--- src/rtl/tt_fll_ctrl.sv ---
// Frequency-locked-loop controller for a ring-oscillator DCO.
// The block counts DCO ticks over a fixed window of i_clk cycles and compares
// the count with a programmable target. A saturating PI update runs on the
// error and drives a signed control word, where 0 selects the DCO mid-range.
module tt_fll_ctrl #(
    parameter int WINDOW_LOG2 = 10,
    parameter int KP_SHIFT    = 2,
    parameter int KI_SHIFT    = 6,
    parameter int INT_W       = 24,
    parameter int LOCK_TOL    = 2,
    parameter int LOCK_COUNT  = 4
) (
    input  logic        i_clk,
    input  logic        i_rst,
    input  logic        i_enable,
    input  logic        i_dco_tick,
    input  logic [15:0] i_target,
    output logic        o_dco_enable,
    output logic [15:0] o_control,
    output logic        o_valid,
    output logic [16:0] o_error,
    output logic        o_locked
);

    localparam int LC_W = $clog2(LOCK_COUNT + 1);
    localparam logic [WINDOW_LOG2-1:0] WIN_LAST  = '1;
    localparam logic [LC_W-1:0]        LOCK_FULL = LC_W'(LOCK_COUNT);
    localparam logic signed [16:0]     TOL_POS   = 17'(LOCK_TOL);
    localparam logic signed [16:0]     TOL_NEG   = -TOL_POS;
    localparam logic signed [INT_W:0]  INT_MAX_X = {2'b00, {(INT_W-1){1'b1}}};
    localparam logic signed [INT_W:0]  INT_MIN_X = {2'b11, {(INT_W-1){1'b0}}};
    localparam logic signed [INT_W+1:0] CTL_MAX_X = {{(INT_W-13){1'b0}}, 15'h7FFF};
    localparam logic signed [INT_W+1:0] CTL_MIN_X = {{(INT_W-13){1'b1}}, 15'h0000};

    typedef enum logic [1:0] {
        ST_IDLE   = 2'd0,
        ST_COUNT  = 2'd1,
        ST_UPDATE = 2'd2
    } state_t;

    // Clamp a one-bit-wider sum into the signed integrator range.
    function automatic logic [INT_W-1:0] sat_integ(input logic signed [INT_W:0] v);
        logic [INT_W-1:0] r;
        if (v > INT_MAX_X) begin
            r = INT_MAX_X[INT_W-1:0];
        end else if (v < INT_MIN_X) begin
            r = INT_MIN_X[INT_W-1:0];
        end else begin
            r = v[INT_W-1:0];
        end
        return r;
    endfunction

    // Clamp the PI sum into the signed 16-bit control range.
    function automatic logic [15:0] sat_ctrl(input logic signed [INT_W+1:0] v);
        logic [15:0] r;
        if (v > CTL_MAX_X) begin
            r = CTL_MAX_X[15:0];
        end else if (v < CTL_MIN_X) begin
            r = CTL_MIN_X[15:0];
        end else begin
            r = v[15:0];
        end
        return r;
    endfunction

    state_t                   state_r, state_s;
    logic [WINDOW_LOG2-1:0]   win_cnt_r, win_cnt_s;
    logic [15:0]              tick_cnt_r, tick_cnt_s;
    logic signed [INT_W-1:0]  integ_r, integ_s;
    logic [LC_W-1:0]          lock_cnt_r, lock_cnt_s;
    logic                     dco_en_s, valid_s, locked_s;
    logic [15:0]              control_s;
    logic [16:0]              error_s;

    // PI datapath, only consumed in the UPDATE cycle.
    logic signed [16:0]       err_s;
    logic signed [INT_W:0]    integ_sum_s;
    logic                     hold_s;
    logic signed [INT_W-1:0]  integ_next_s;
    logic signed [INT_W-1:0]  integ_shr_s;
    logic signed [INT_W+1:0]  err_kp_s;
    logic signed [INT_W+1:0]  pi_sum_s;
    logic [15:0]              ctrl_sat_s;
    logic                     in_tol_s;
    logic [LC_W-1:0]          lock_next_s;

    assign err_s        = $signed({1'b0, i_target}) - $signed({1'b0, tick_cnt_r});
    assign integ_sum_s  = {integ_r[INT_W-1], integ_r} + {{(INT_W-16){err_s[16]}}, err_s};
    // Anti-windup: stop integrating further into a rail the output already sits on.
    assign hold_s       = ((o_control == 16'h7FFF) && (err_s > 17'sd0)) ||
                          ((o_control == 16'h8000) && (err_s < 17'sd0));
    assign integ_next_s = hold_s ? integ_r : sat_integ(integ_sum_s);
    assign integ_shr_s  = integ_next_s >>> KI_SHIFT;
    assign err_kp_s     = {{(INT_W-15){err_s[16]}}, err_s} <<< KP_SHIFT;
    assign pi_sum_s     = err_kp_s + {{2{integ_shr_s[INT_W-1]}}, integ_shr_s};
    assign ctrl_sat_s   = sat_ctrl(pi_sum_s);
    assign in_tol_s     = (err_s <= TOL_POS) && (err_s >= TOL_NEG);
    assign lock_next_s  = in_tol_s ? ((lock_cnt_r == LOCK_FULL) ? lock_cnt_r
                                                                : lock_cnt_r + LC_W'(1))
                                   : '0;

    // Next-state and next-output logic; dropping i_enable overrides every state.
    always_comb begin
        state_s    = state_r;
        win_cnt_s  = win_cnt_r;
        tick_cnt_s = tick_cnt_r;
        integ_s    = integ_r;
        lock_cnt_s = lock_cnt_r;
        dco_en_s   = 1'b0;
        control_s  = o_control;
        valid_s    = 1'b0;
        error_s    = o_error;
        locked_s   = o_locked;
        if (!i_enable) begin
            state_s    = ST_IDLE;
            win_cnt_s  = '0;
            tick_cnt_s = 16'h0000;
            integ_s    = '0;
            lock_cnt_s = '0;
            control_s  = 16'h0000;
            locked_s   = 1'b0;
        end else begin
            case (state_r)
                ST_IDLE: begin
                    state_s    = ST_COUNT;
                    win_cnt_s  = '0;
                    tick_cnt_s = 16'h0000;
                    dco_en_s   = 1'b1;
                end
                ST_COUNT: begin
                    dco_en_s = 1'b1;
                    if (i_dco_tick && (tick_cnt_r != 16'hFFFF)) begin
                        tick_cnt_s = tick_cnt_r + 16'd1;
                    end else begin
                        tick_cnt_s = tick_cnt_r;
                    end
                    if (win_cnt_r == WIN_LAST) begin
                        state_s   = ST_UPDATE;
                        win_cnt_s = '0;
                    end else begin
                        state_s   = ST_COUNT;
                        win_cnt_s = win_cnt_r + WINDOW_LOG2'(1);
                    end
                end
                ST_UPDATE: begin
                    state_s    = ST_COUNT;
                    dco_en_s   = 1'b1;
                    integ_s    = integ_next_s;
                    control_s  = ctrl_sat_s;
                    error_s    = err_s;
                    valid_s    = 1'b1;
                    lock_cnt_s = lock_next_s;
                    locked_s   = (lock_next_s == LOCK_FULL);
                    // A tick landing in the update cycle belongs to the next window.
                    tick_cnt_s = i_dco_tick ? 16'd1 : 16'd0;
                end
                default: begin
                    state_s    = ST_IDLE;
                    win_cnt_s  = '0;
                    tick_cnt_s = 16'h0000;
                    integ_s    = '0;
                    lock_cnt_s = '0;
                    control_s  = 16'h0000;
                    locked_s   = 1'b0;
                end
            endcase
        end
    end

    // State, loop and output registers with synchronous reset priority.
    always_ff @(posedge i_clk) begin
        if (i_rst) begin
            state_r      <= ST_IDLE;
            win_cnt_r    <= '0;
            tick_cnt_r   <= 16'h0000;
            integ_r      <= '0;
            lock_cnt_r   <= '0;
            o_dco_enable <= 1'b0;
            o_control    <= 16'h0000;
            o_valid      <= 1'b0;
            o_error      <= 17'h00000;
            o_locked     <= 1'b0;
        end else begin
            state_r      <= state_s;
            win_cnt_r    <= win_cnt_s;
            tick_cnt_r   <= tick_cnt_s;
            integ_r      <= integ_s;
            lock_cnt_r   <= lock_cnt_s;
            o_dco_enable <= dco_en_s;
            o_control    <= control_s;
            o_valid      <= valid_s;
            o_error      <= error_s;
            o_locked     <= locked_s;
        end
    end

endmodule

--- config.mk ---
export PLATFORM = asap7
export DESIGN_NAME = tt_fll_ctrl
export DESIGN_NICKNAME = d
export VERILOG_FILES = /design/src/rtl/tt_fll_ctrl.sv
export SDC_FILE = /design/constraint.sdc
export NUM_CORES = 1
export LEC_CHECK = 0
export ABC_AREA = 1
export BUFFER_PORTS_ARGS = -buffer_cell BUFx2_ASAP7_75t_R
export CAP_MARGIN = 20
export CORE_MARGIN = 1
export CORE_UTILIZATION = 55
export CORNER = TC
export DETAILED_ROUTE_END_ITERATION = 8
export GPL_TIMING_DRIVEN = 0
export PLACE_DENSITY = 0.75
export SLEW_MARGIN = 5
export SYNTH_ARGS = -nofsm -noshare
export SYNTH_HDL_FRONTEND = slang
export SYNTH_SLANG_ARGS = --single-unit
--- constraint.sdc ---
# times in ps, capacitances in fF
create_clock -name i_clk -period 1270 [get_ports i_clk]
set_input_delay 0 -clock i_clk [delete_from_list [all_inputs] [get_ports i_clk]]
set_output_delay 0 -clock i_clk [all_outputs]
set_load 3 [all_outputs]
; Word-level counts from Yosys, hierarchy flattened
; Index checks and enable logic that the tools add are counted.
[totals]
register_bits = 91
output_inout_bits = 36
elab_cells = 69
[op_classes]
add_sub_neg = 6
magnitude_cmp = 8
eq_ne = 10
muxes = 20
n_bitwise = 2
reduce_logical = 12
[ops]
columns = operator, count
row1 = 2-to-1 mux 24 bit, 3
row2 = case mux 16 bit (2 select lines), 2
row3 = 2-to-1 mux 16 bit, 3
row4 = case mux 24 bit (2 select lines), 1
row5 = adder 24 x 17 -> 25 bit, 1
row6 = > comparator 25 x 24 -> 1 bit (second input constant), 1
row7 = < comparator 25 x 24 -> 1 bit (second input constant), 1
row8 = adder 19 x 18 -> 20 bit, 1
row9 = > comparator 20 x 16 -> 1 bit (second input constant), 1
row10 = < comparator 20 x 16 -> 1 bit (second input constant), 1
row11 = case mux 10 bit (2 select lines), 1
row12 = >= comparator 17 x 2 -> 1 bit (second input constant), 1
row13 = > comparator 17 x 1 -> 1 bit (second input constant), 1
row14 = less-or-equal comparator 17 x 3 -> 1 bit (second input constant), 1
row15 = < comparator 17 x 1 -> 1 bit (second input constant), 1
row16 = subtractor 16 x 16 -> 17 bit, 1
row17 = adder 16 x 1 -> 16 bit (second input constant), 1
row18 = equality test 16 x 15 -> 1 bit (second input constant), 1
row19 = equality test 16 bit (second input constant), 1
row20 = inequality test 16 bit (second input constant), 1
row21 = adder 10 x 1 -> 10 bit (second input constant), 1
row22 = equality test 10 bit (second input constant), 1
row23 = 2-to-1 mux 10 bit, 1
row24 = equality test 3 bit (second input constant), 2
row25 = other kinds (17), 28

; Longest topological paths before layout
; Gate-level depths: netlist of the first run.
[logic_depth]
word_depth = 11
ltp_mapped = 44
mapped_depth_nobuf = 42

; Worst setup path after synthesis of the first run
; OpenSTA, ideal clock, no wires.
[synth_path]
kind = reg-to-reg
startpoint = register tick_cnt_r[1]
endpoint = register o_control[9]
setup_time_ps = 8.1
arrival_time_ps = 1199.1
required_ps = 1261.9
path_slack_ps = 62.8
path_stages_with_launch = 42
cell_sequence = DFFHQNx1 > BUFx2 > INVx1 > FAx1 > FAx1 > FAx1 > AND2x2 > OAI21x1 > OAI21x1 > NAND2x1 > AOI21x1 > INVx1 > NOR3x1 > OAI21x1 > AOI21x1 > OAI21x1 > OA21x2 > FAx1 > (+6 left out) > INVx1 > FAx1 > AOI21x1 > OAI21x1 > OAI21x1 > AOI21x1 > OAI21x1 > NAND2x1 > AOI21x1 > OAI22x1 > FAx1 > INVx1 > NOR3x1 > NAND3x1 > AOI21x1 > BUFx6f > NAND2x1 > AOI21x1
[synth_via]
elab_chain_len = 11
word_cells_on_any_way = 18
[synth_rtl]
columns = element, line_no
row1 = from (decl), 69  ; logic [15:0] tick_cnt_r, tick_cnt_s;
row2 = from (signal assigned), 187  ; tick_cnt_r <= tick_cnt_s;
row3 = subtractor 16 x 16 -> 17 bit *, 88  ; assign err_s = $signed({1'b0, i_target}) - $signed({1'b0, tick_cnt_r});
row4 = via err_s[1], 77  ; logic signed [16:0] err_s;
row5 = adder 24 x 17 -> 25 bit, 89  ; assign integ_sum_s = {integ_r[INT_W-1], integ_r} + {{(INT_W-16){err_s[16]}}, err_s};
row6 = < comparator 25 x 24 -> 1 bit, 46  ; end else if (v < INT_MIN_X) begin
row7 = 2-to-1 mux 24 bit, 46
row8 = 2-to-1 mux 24 bit, 44  ; if (v > INT_MAX_X) begin
row9 = 2-to-1 mux 24 bit, 93  ; assign integ_next_s = hold_s ? integ_r : sat_integ(integ_sum_s);
row10 = adder 19 x 18 -> 20 bit *, 96  ; assign pi_sum_s = err_kp_s + {{2{integ_shr_s[INT_W-1]}}, integ_shr_s};
row11 = < comparator 20 x 16 -> 1 bit, 59  ; end else if (v < CTL_MIN_X) begin
row12 = 2-to-1 mux 16 bit, 59
row13 = 2-to-1 mux 16 bit *, 57  ; if (v > CTL_MAX_X) begin
row14 = case mux 16 bit (2 select lines) *, 124  ; case (state_r)
row15 = to (signal assigned), 191  ; o_control <= control_s;
row16 = to (decl), 19  ; output logic [15:0] o_control,
; Mark *: on every way through the listed nets, which the timed path passes. The rest lies on a longest branch. The select of a mux whose other input is x is not followed.
; A chain may end at the register's enable or synchronous reset.

; Worst setup path in the final report of the first run
[layout_path]
startpoint = register tick_cnt_r[1]
endpoint = register o_control[7]
[layout_via]
elab_chain_len = 11
word_cells_on_any_way = 18
[layout_rtl]
columns = element, line_no
row1 = subtractor 16 x 16 -> 17 bit *, 88
row2 = adder 24 x 17 -> 25 bit, 89
row3 = < comparator 25 x 24 -> 1 bit, 46
row4 = 2-to-1 mux 24 bit, 46
row5 = 2-to-1 mux 24 bit, 44
row6 = 2-to-1 mux 24 bit, 93
row7 = adder 19 x 18 -> 20 bit *, 96
row8 = < comparator 20 x 16 -> 1 bit, 59
row9 = 2-to-1 mux 16 bit, 59
row10 = 2-to-1 mux 16 bit *, 57
row11 = case mux 16 bit (2 select lines) *, 124
; Every way passes the cells marked *; elsewhere a longest branch is shown, timed or not. The select of a mux whose other input is x is not followed.

==> summary.txt, run 1 <==
Global route
  – Largest net degree at the start of global routing: 18
  – Gr usage total: around 11%
  – Total grt overflow: 0
  – Global-route wire length before repair: about 4500 µm
  – Number of global-route vias before repair: 8,965

Layout
  – N_diodes: 0
  – Most frequent cells in the layout: INVx1 (199), AOI21x1 (123), NAND2x1 (111)
  – Fillcell total: around 1,300
  – Layout Nets: about 1,300
  – Syn-to-layout area delta: 8.26%
  – Commonest non-fill, non-tap cell in the layout: INVx1
  – Layout cell share with drive strength beyond 1: between 20 and 30%

Pwr
  – Leak: 130 nW
  – Pwr dens: between 1500 and 2000 nW/µm²
  – Maximum VDD drop: roughly 840 µV

Clock network
  – CTS clock-pin slew for the worst setup and hold paths: around 36 ps
  – Clk buf depth: 2
  – Clock sink total: just over 90
  – Clock Latency Late Sink: about 71 ps
  – CTS root buf: BUFx4
  – Htree depth: 3
  – CTS tree: done
  – Cts bufs inserted: 9

Timing
  – Fin Setup TNS: 0 ps
  – Fmax: 0.826 GHz
  – Unrepaired setup endpoints after global routing: no
  – Worst hold slack: about 4.3 ps
  – Slew Limit Headroom: 63.4%
  – Setup violators final: 0
  – Tmin final: between 1000 and 1500 ps
  – Final hold vios: 0
  – Fin Clk Skew: between 7 and 8 ps
  – Final Slew Violations: 0
  – Period utilization: between 90% and 100%
  – Worst-Margin Slew: roughly 120 ps

Flow run
  – # Max-Cap Violations: 0

Routing
  – Total length of routed wires: 2800 µm
  – TritonRoute pass-1 iters: 4
  – Iter 0 DRT Violations: just over 200
  – Drt wl/cell: 2.04 µm
  – DRC: 0
  – Avg Vias per Cell: between 7 and 8
  – Vias: ~9,800
  – Antenna Nets Post-Route: 0

Synth
  – Area contributors post-synth: DFFHQNx1 (20%), AOI21x1 (11%), OAI21x1 (8.2%)
  – Post-Synthesis Cells: ~1,200
  – Synth cell types: 48
  – Synthesized Nets: between 1,000 and 1,500
  – Top_reg_cell synth: DFFHQNx1
  – Synth area leader: DFFHQNx1
  – Seq cells post-synth: 91
  – Register area share after synthesis: about a fifth
  – Async SR Flop Fraction: 0%
  – Post-Syn Area: 133 µm²
  – Synth top area share: 20.0%
  – Synth Area per Inst: 0.113 µm²
  – Yosys warns: 1

Place
  – Global placer's final weighted congestion: roughly 0.6
  – Detailed placement HPWL: between 2000 and 2500 µm
  – Number of port buffers: 55

Min path
  – Hold Path Class: input pin to flip-flop

Run status
  – Run status: finished, final reports clean

Floorplan
  – Die width: 17.5 µm
  – Die area: between 300 and 400 µm²
  – Core ar.: 239 µm²
  – Ports: 56
  – Std-Cell Rows: between 50 and 60
  – Initial Util: around 56%
  – Die Span Y: ~18 µm

Critical path
  – Max stage delay on crit path: just under 70 ps
  – CP Max Fanout: 10
  – Worst setup SP type: flip-flop
  – Crit path capture type: flip-flop
  – Critical path type: flip-flop to flip-flop
  – CP max stage cell: FAx1
  – WP data arrival: roughly 1300 ps
  – CP required: approximately 1300 ps
## routing by layer
layer	wire, µm	GRT usage (%)	vias up
M7	0	0	-
M6	0	0	0
M5	53	1.86	0
M4	282	2.63	51
M3	1430	24.2	487
M2	1030	26.0	5258
M1	-	-	3959
## final cells by class
cell class / count / area [µm²] / share of cell area, %
Multi-Input combinational cell: 828 / 92.8 / 64.6
Clock buffer: 12 / 1.76 / 1.23
Inverter: 216 / 9.78 / 6.81
Clock inverter: 4 / 0.525 / 0.366
Buffer: 34 / 3.57 / 2.49
Timing Repair Buffer: 71 / 5.29 / 3.69
Tap cell: 114 / 3.32 / 2.32
Sequential cell: 91 / 26.5 / 18.5
## state kept, by name, summed over array words and instances (netlist names)
| register | cells |
|---|---|
| integ_r | 24 |
| o_error | 17 |
| o_control | 16 |
| tick_cnt_r | 16 |
| win_cnt_r | 10 |
| lock_cnt_r | 3 |
| state_r | 2 |
| o_dco_enable | 1 |
| o_locked | 1 |
| o_valid | 1 |
## timing repair
action / 4_1_cts / 5_1_grt
endpoints found under the hold margin: 8 / 1
pin swaps: 1 / 6
hold buffers: 7 / 1
endpoints found under the setup margin: 15 / 15
gates resized for setup: 1 / 2
setup buffers: 2 / 6
## cell families (layout without fill, tap and decap cells)
| group | count (synthesis) | after routing | share of synthesized area (%) |
|---|---|---|---|
| XOR/XNOR | 62 | 62 | 7.55 |
| AND/OR/NAND/NOR | 391 | 391 | 29.7 |
| flip-flops | 91 | 91 | 20.0 |
| buffers and inverters | 250 | 337 | 10.0 |
| AO/OA/AOI/OAI | 361 | 361 | 30.9 |
| adder cells (fa/ha/maj) | 14 | 14 | 1.79 |
## metrics by stage
step                utilization [%]  std cells  setup WS [ps]  total power (W)  cell area [µm²]
floorplan                         -       1169           62.8         0.000158              133
global placement               58.7       1338          -90.4         0.000167              140
detailed placement             58.7       1338           -106         0.000168              140
CTS                            59.9       1363           2.03         0.000230              143
global route                   60.2       1370           8.92         0.000237              144
finish                         60.2       1370           59.9         0.000231              144
## report_power, final
part / switching (W) / total (W) / internal (W)
logic: 0.0000501 / 0.0000809 / 0.0000307
registers: 0.000000214 / 0.0000844 / 0.0000842
clock network: 0.0000354 / 0.0000652 / 0.0000299
total: 0.0000857 / 0.000231 / 0.000145
## cell usage after synthesis, types with 3 or more instances
library cell / instances
BUFx3: 3
AND2x2: 58
OAI21x1: 93
OR2x2: 4
AND5x1: 6
NAND3x2: 4
AND3x1: 31
BUFx2: 21
AOI21x1: 123
NAND2x1: 111
INVx2: 13
AOI211x1: 5
XOR2x2: 39
AO32x1: 22
FAx1: 7
OA211x2: 14
OR3x1: 8
MAJx2: 5
BUFx4f: 3
NOR2x1: 94
AO22x1: 8
XNOR2x2: 18
BUFx6f: 4
NOR2x2: 18
NAND3x1: 14
AO21x1: 40
NAND2x2: 17
OAI22x1: 5
DFFHQNx1: 91
OA21x2: 46
XNOR2x1: 3
NOR3x1: 10
AND4x1: 8
INVx1: 201
## final timing paths
check | start | endpoint | slack [ps] | cells after the start
setup / recovery | tick_cnt_r[1] | o_control[7] | 60 | 43
hold reg to reg | lock_cnt_r[1] | lock_cnt_r[1] | 60 | 1
setup reg to reg | tick_cnt_r[1] | o_control[7] | 60 | 43
hold / removal | i_target[0] | o_error[0] | 4 | 4
## worst max-delay path: cells and delay by family (launching register included)
kind	cells	cell delay, ps
XOR/XNOR	1	54
AND/OR/NAND/NOR	10	239
AO/OA/AOI/OAI	17	348
buffers and inverters	10	240
adder cells (fa/ha/maj)	5	242
flip-flops	1	55
Note: power is estimated with default switching activity, not from simulation.
==> inputs of run 2 (changes only) <==
CORE_ASPECT_RATIO = 1.75   (was unset)
==> run 2 against run 1 <==
  * Hold slack gained 1.4 ps
  * First-iteration DRC count shrank 39%
  * Combinational power grew 1%
  * Largest power group unchanged
  * Sequential power is essentially flat
  * Via count grew 0.49%
  * Flip-flop and latch count is the same
  * Routed wire length grew 3.2%
  * Sequential share of layout area shrank 0.13 points
  * Fmax shrank 0.89%
==> summary.txt, run 2 (synthesis results as in run 1) <==
Layout
  – Register bank with the most flops: integ_r (unchanged)
  – Commonest non-fill, non-tap cell in the layout: INVx1 (unchanged)
  – Design area: 145 µm² (was 144 µm²)
  – Max reg flops: 24 (unchanged)
  – Non-filler cells, final: 1,408 (was 1,370)
  – N_diodes: 0 (unchanged)
  – Biggest registers after layout: integ_r (24), o_error (17) (unchanged)
  – Layout Nets: 1,280 (was 1,278)
  – Layout cell share with drive strength beyond 1: 29.7% (was 29.6%)
  – Post-layout util: 61.2% (was 60.2%)
  – Most frequent cells in the layout: INVx1 (200), AOI21x1 (123), NAND2x1 (111) (was INVx1 (199), AOI21x1 (123), NAND2x1 (111))
  – Syn-to-layout area delta: 9.03% (was 8.26%)
  – Fillcell total: 1,408 (was 1,298)

Run status
  – Run status: finished, final reports clean (unchanged)

Clock network
  – Cts bufs inserted: 9 (unchanged)
  – Clk buf depth: 2 (unchanged)
  – Clock Latency Late Sink: 71 ps (about the same)
  – CTS root buf: BUFx4 (unchanged)
  – Htree depth: 3 (unchanged)
  – CTS clock-pin slew for the worst setup and hold paths: 31 ps (was 36 ps)
  – CTS tree: done (unchanged)
  – Clock sink total: 91 (unchanged)

Min path
  – Hold Path Class: input pin to flip-flop (unchanged)
  – Hold Crit Endpoint: o_error[0] (unchanged)
  – Hold depth: 4 (unchanged)
  – Hold Path Origin: i_target[0] (unchanged)

Critical path
  – CP required: 1336 ps (was 1324 ps)
  – Crit path capture type: flip-flop (unchanged)
  – Max stage delay on crit path: 70 ps (was 68 ps)
  – FF-to-FF Start: tick_cnt_r[1] (unchanged)
  – Critical path type: flip-flop to flip-flop (unchanged)
  – Reg2reg path depth: 43 (unchanged)
  – Worst setup SP type: flip-flop (unchanged)
  – Crit path from: tick_cnt_r[1] (unchanged)
  – R2r endpoint: o_control[10] (was o_control[7])
  – WP data arrival: 1287 ps (was 1264 ps)
  – CP Max Fanout: 10 (unchanged)
  – R2R Setup Slk: 49 ps (was 60 ps)
  – CP max stage cell: FAx1 (unchanged)

Timing
  – Unrepaired setup endpoints after global routing: no (unchanged)
  – Final Slew Violations: 0 (unchanged)
  – Fmax: 0.819 GHz (was 0.826 GHz)
  – Final hold vios: 0 (unchanged)
  – Setup violators final: 0 (unchanged)
  – Slew Limit Headroom: 68.0% (was 63.4%)
  – Tmin final: 1221 ps (was 1210 ps)
  – Period utilization: 96.1% (was 95.3%)
  – Fin Clk Skew: 5.88 ps (was 7.89 ps)
  – Worst-Margin Slew: 102 ps (was 117 ps)
  – Worst hold slack: 5.71 ps (was 4.29 ps)

Floorplan
  – Die width: 13.7 µm (was 17.5 µm)
  – Core ar.: 236 µm² (was 239 µm²)
  – Die Span Y: 22.5 µm (was 17.5 µm)
  – Die area: 310 µm² (was 307 µm²)
  – Std-Cell Rows: 75 (was 57)
  – Ports: 56 (unchanged)
  – Initial Util: 56.1% (was 55.6%)

Place
  – Global placer's final weighted congestion: 0.629 (was 0.605)
  – Placed instance count: 1,374 (was 1,338)
  – Placed inst area: 141 µm² (was 140 µm²)
  – Number of port buffers: 55 (unchanged)
  – Detailed placement HPWL: 2440 µm (was 2350 µm)

Global route
  – Gr usage total: 11.6% (was 11.3%)
  – Total grt overflow: 0 (unchanged)
  – Largest net degree at the start of global routing: 17 (was 18)
  – Number of global-route vias before repair: 9,330 (was 8,965)
  – Global-route wire length before repair: 4530 µm (was 4450 µm)

Routing
  – Vias: 9,803 (was 9,755)
  – TritonRoute pass-1 iters: 5 (was 4)
  – Iter 0 DRT Violations: 123 (was 202)
  – Antenna Nets Post-Route: 0 (unchanged)
  – Total length of routed wires: 2890 µm (was 2800 µm)
  – DRC: 0 (unchanged)
  – Drt wl/cell: 2.05 µm (was 2.04 µm)
  – Avg Vias per Cell: 6.96 (was 7.12)

Pwr
  – Pwr dens: 1580 nW/µm² (was 1610 nW/µm²)
  – Leak: 130 nW (about the same)
  – Maximum VDD drop: 897 µV (was 842 µV)

Flow run
  – # Max-Cap Violations: 0 (unchanged)
## run 2: area by class of cell
class | instances | area, µm² | area share, %
Clock buffer | 12 | 1.68 | 1.16
Sequential cell | 91 | 26.5 | 18.4
Tap cell | 150 | 4.37 | 3.03
Timing Repair Buffer | 73 | 5.45 | 3.77
Multi-Input combinational cell | 828 | 92.8 | 64.2
Buffer | 34 | 3.57 | 2.47
Clock inverter | 4 | 0.437 | 0.303
Inverter | 216 | 9.77 | 6.76
## run 2: how the worst max path moves through the flow
stage	end	depth (start not counted)
global placement	o_control[6]	41
global route	o_control[6]	44
CTS	o_control[6]	43
finish	o_control[10]	43
detailed placement	o_control[6]	41
floorplan	o_control[9]	41
## run 2: per-stage QoR
stage | setup TNS (ps) | setup WS, ps | total power (W)
floorplan | 0 | 62.8 | 0.000158
global placement | -1245 | -96.4 | 0.000168
detailed placement | -1353 | -104 | 0.000169
CTS | 0 | 0.574 | 0.000228
global route | 0 | 3.16 | 0.000234
finish | 0 | 49.0 | 0.000228
## run 2: metal layers
metal  global-route usage, %  vias to the layer above  routed length (µm)
M1                         -                     3961                   -
M2                      20.0                     5391                 881
M3                      28.5                      356                1690
M4                      2.17                       91                 160
M5                      4.65                        2                 143
M6                    0.0202                        2                   0
M7                     0.327                        -                  10
## run 2: repair_timing
| item | in CTS | in global routing |
|---|---|---|
| hold buffers | 8 | 1 |
| hold endpoints to repair | 16 | 1 |
| setup endpoints to repair | 15 | 15 |
| gates cloned | 0 | 0 |
| resized for setup | 1 | 1 |
| pin swaps | 1 | 4 |
| setup buffers | 2 | 7 |
## run 2: power breakdown
group | switching [W] | internal (W) | leakage [nW]
Combinational | 0.0000508 | 0.0000310 | 107
Clock | 0.0000343 | 0.0000275 | 2.80
Sequential | 0.000000179 | 0.0000842 | 19.9
## run 2: worst max-delay path: cells and delay by family, from the launching register on
kind | cells | cell delay [ps]
compound gates | 16 | 333
simple gates | 12 | 293
buf+inv | 9 | 247
fa+ha+maj | 5 | 232
flops | 1 | 54
xor+xnor | 1 | 45
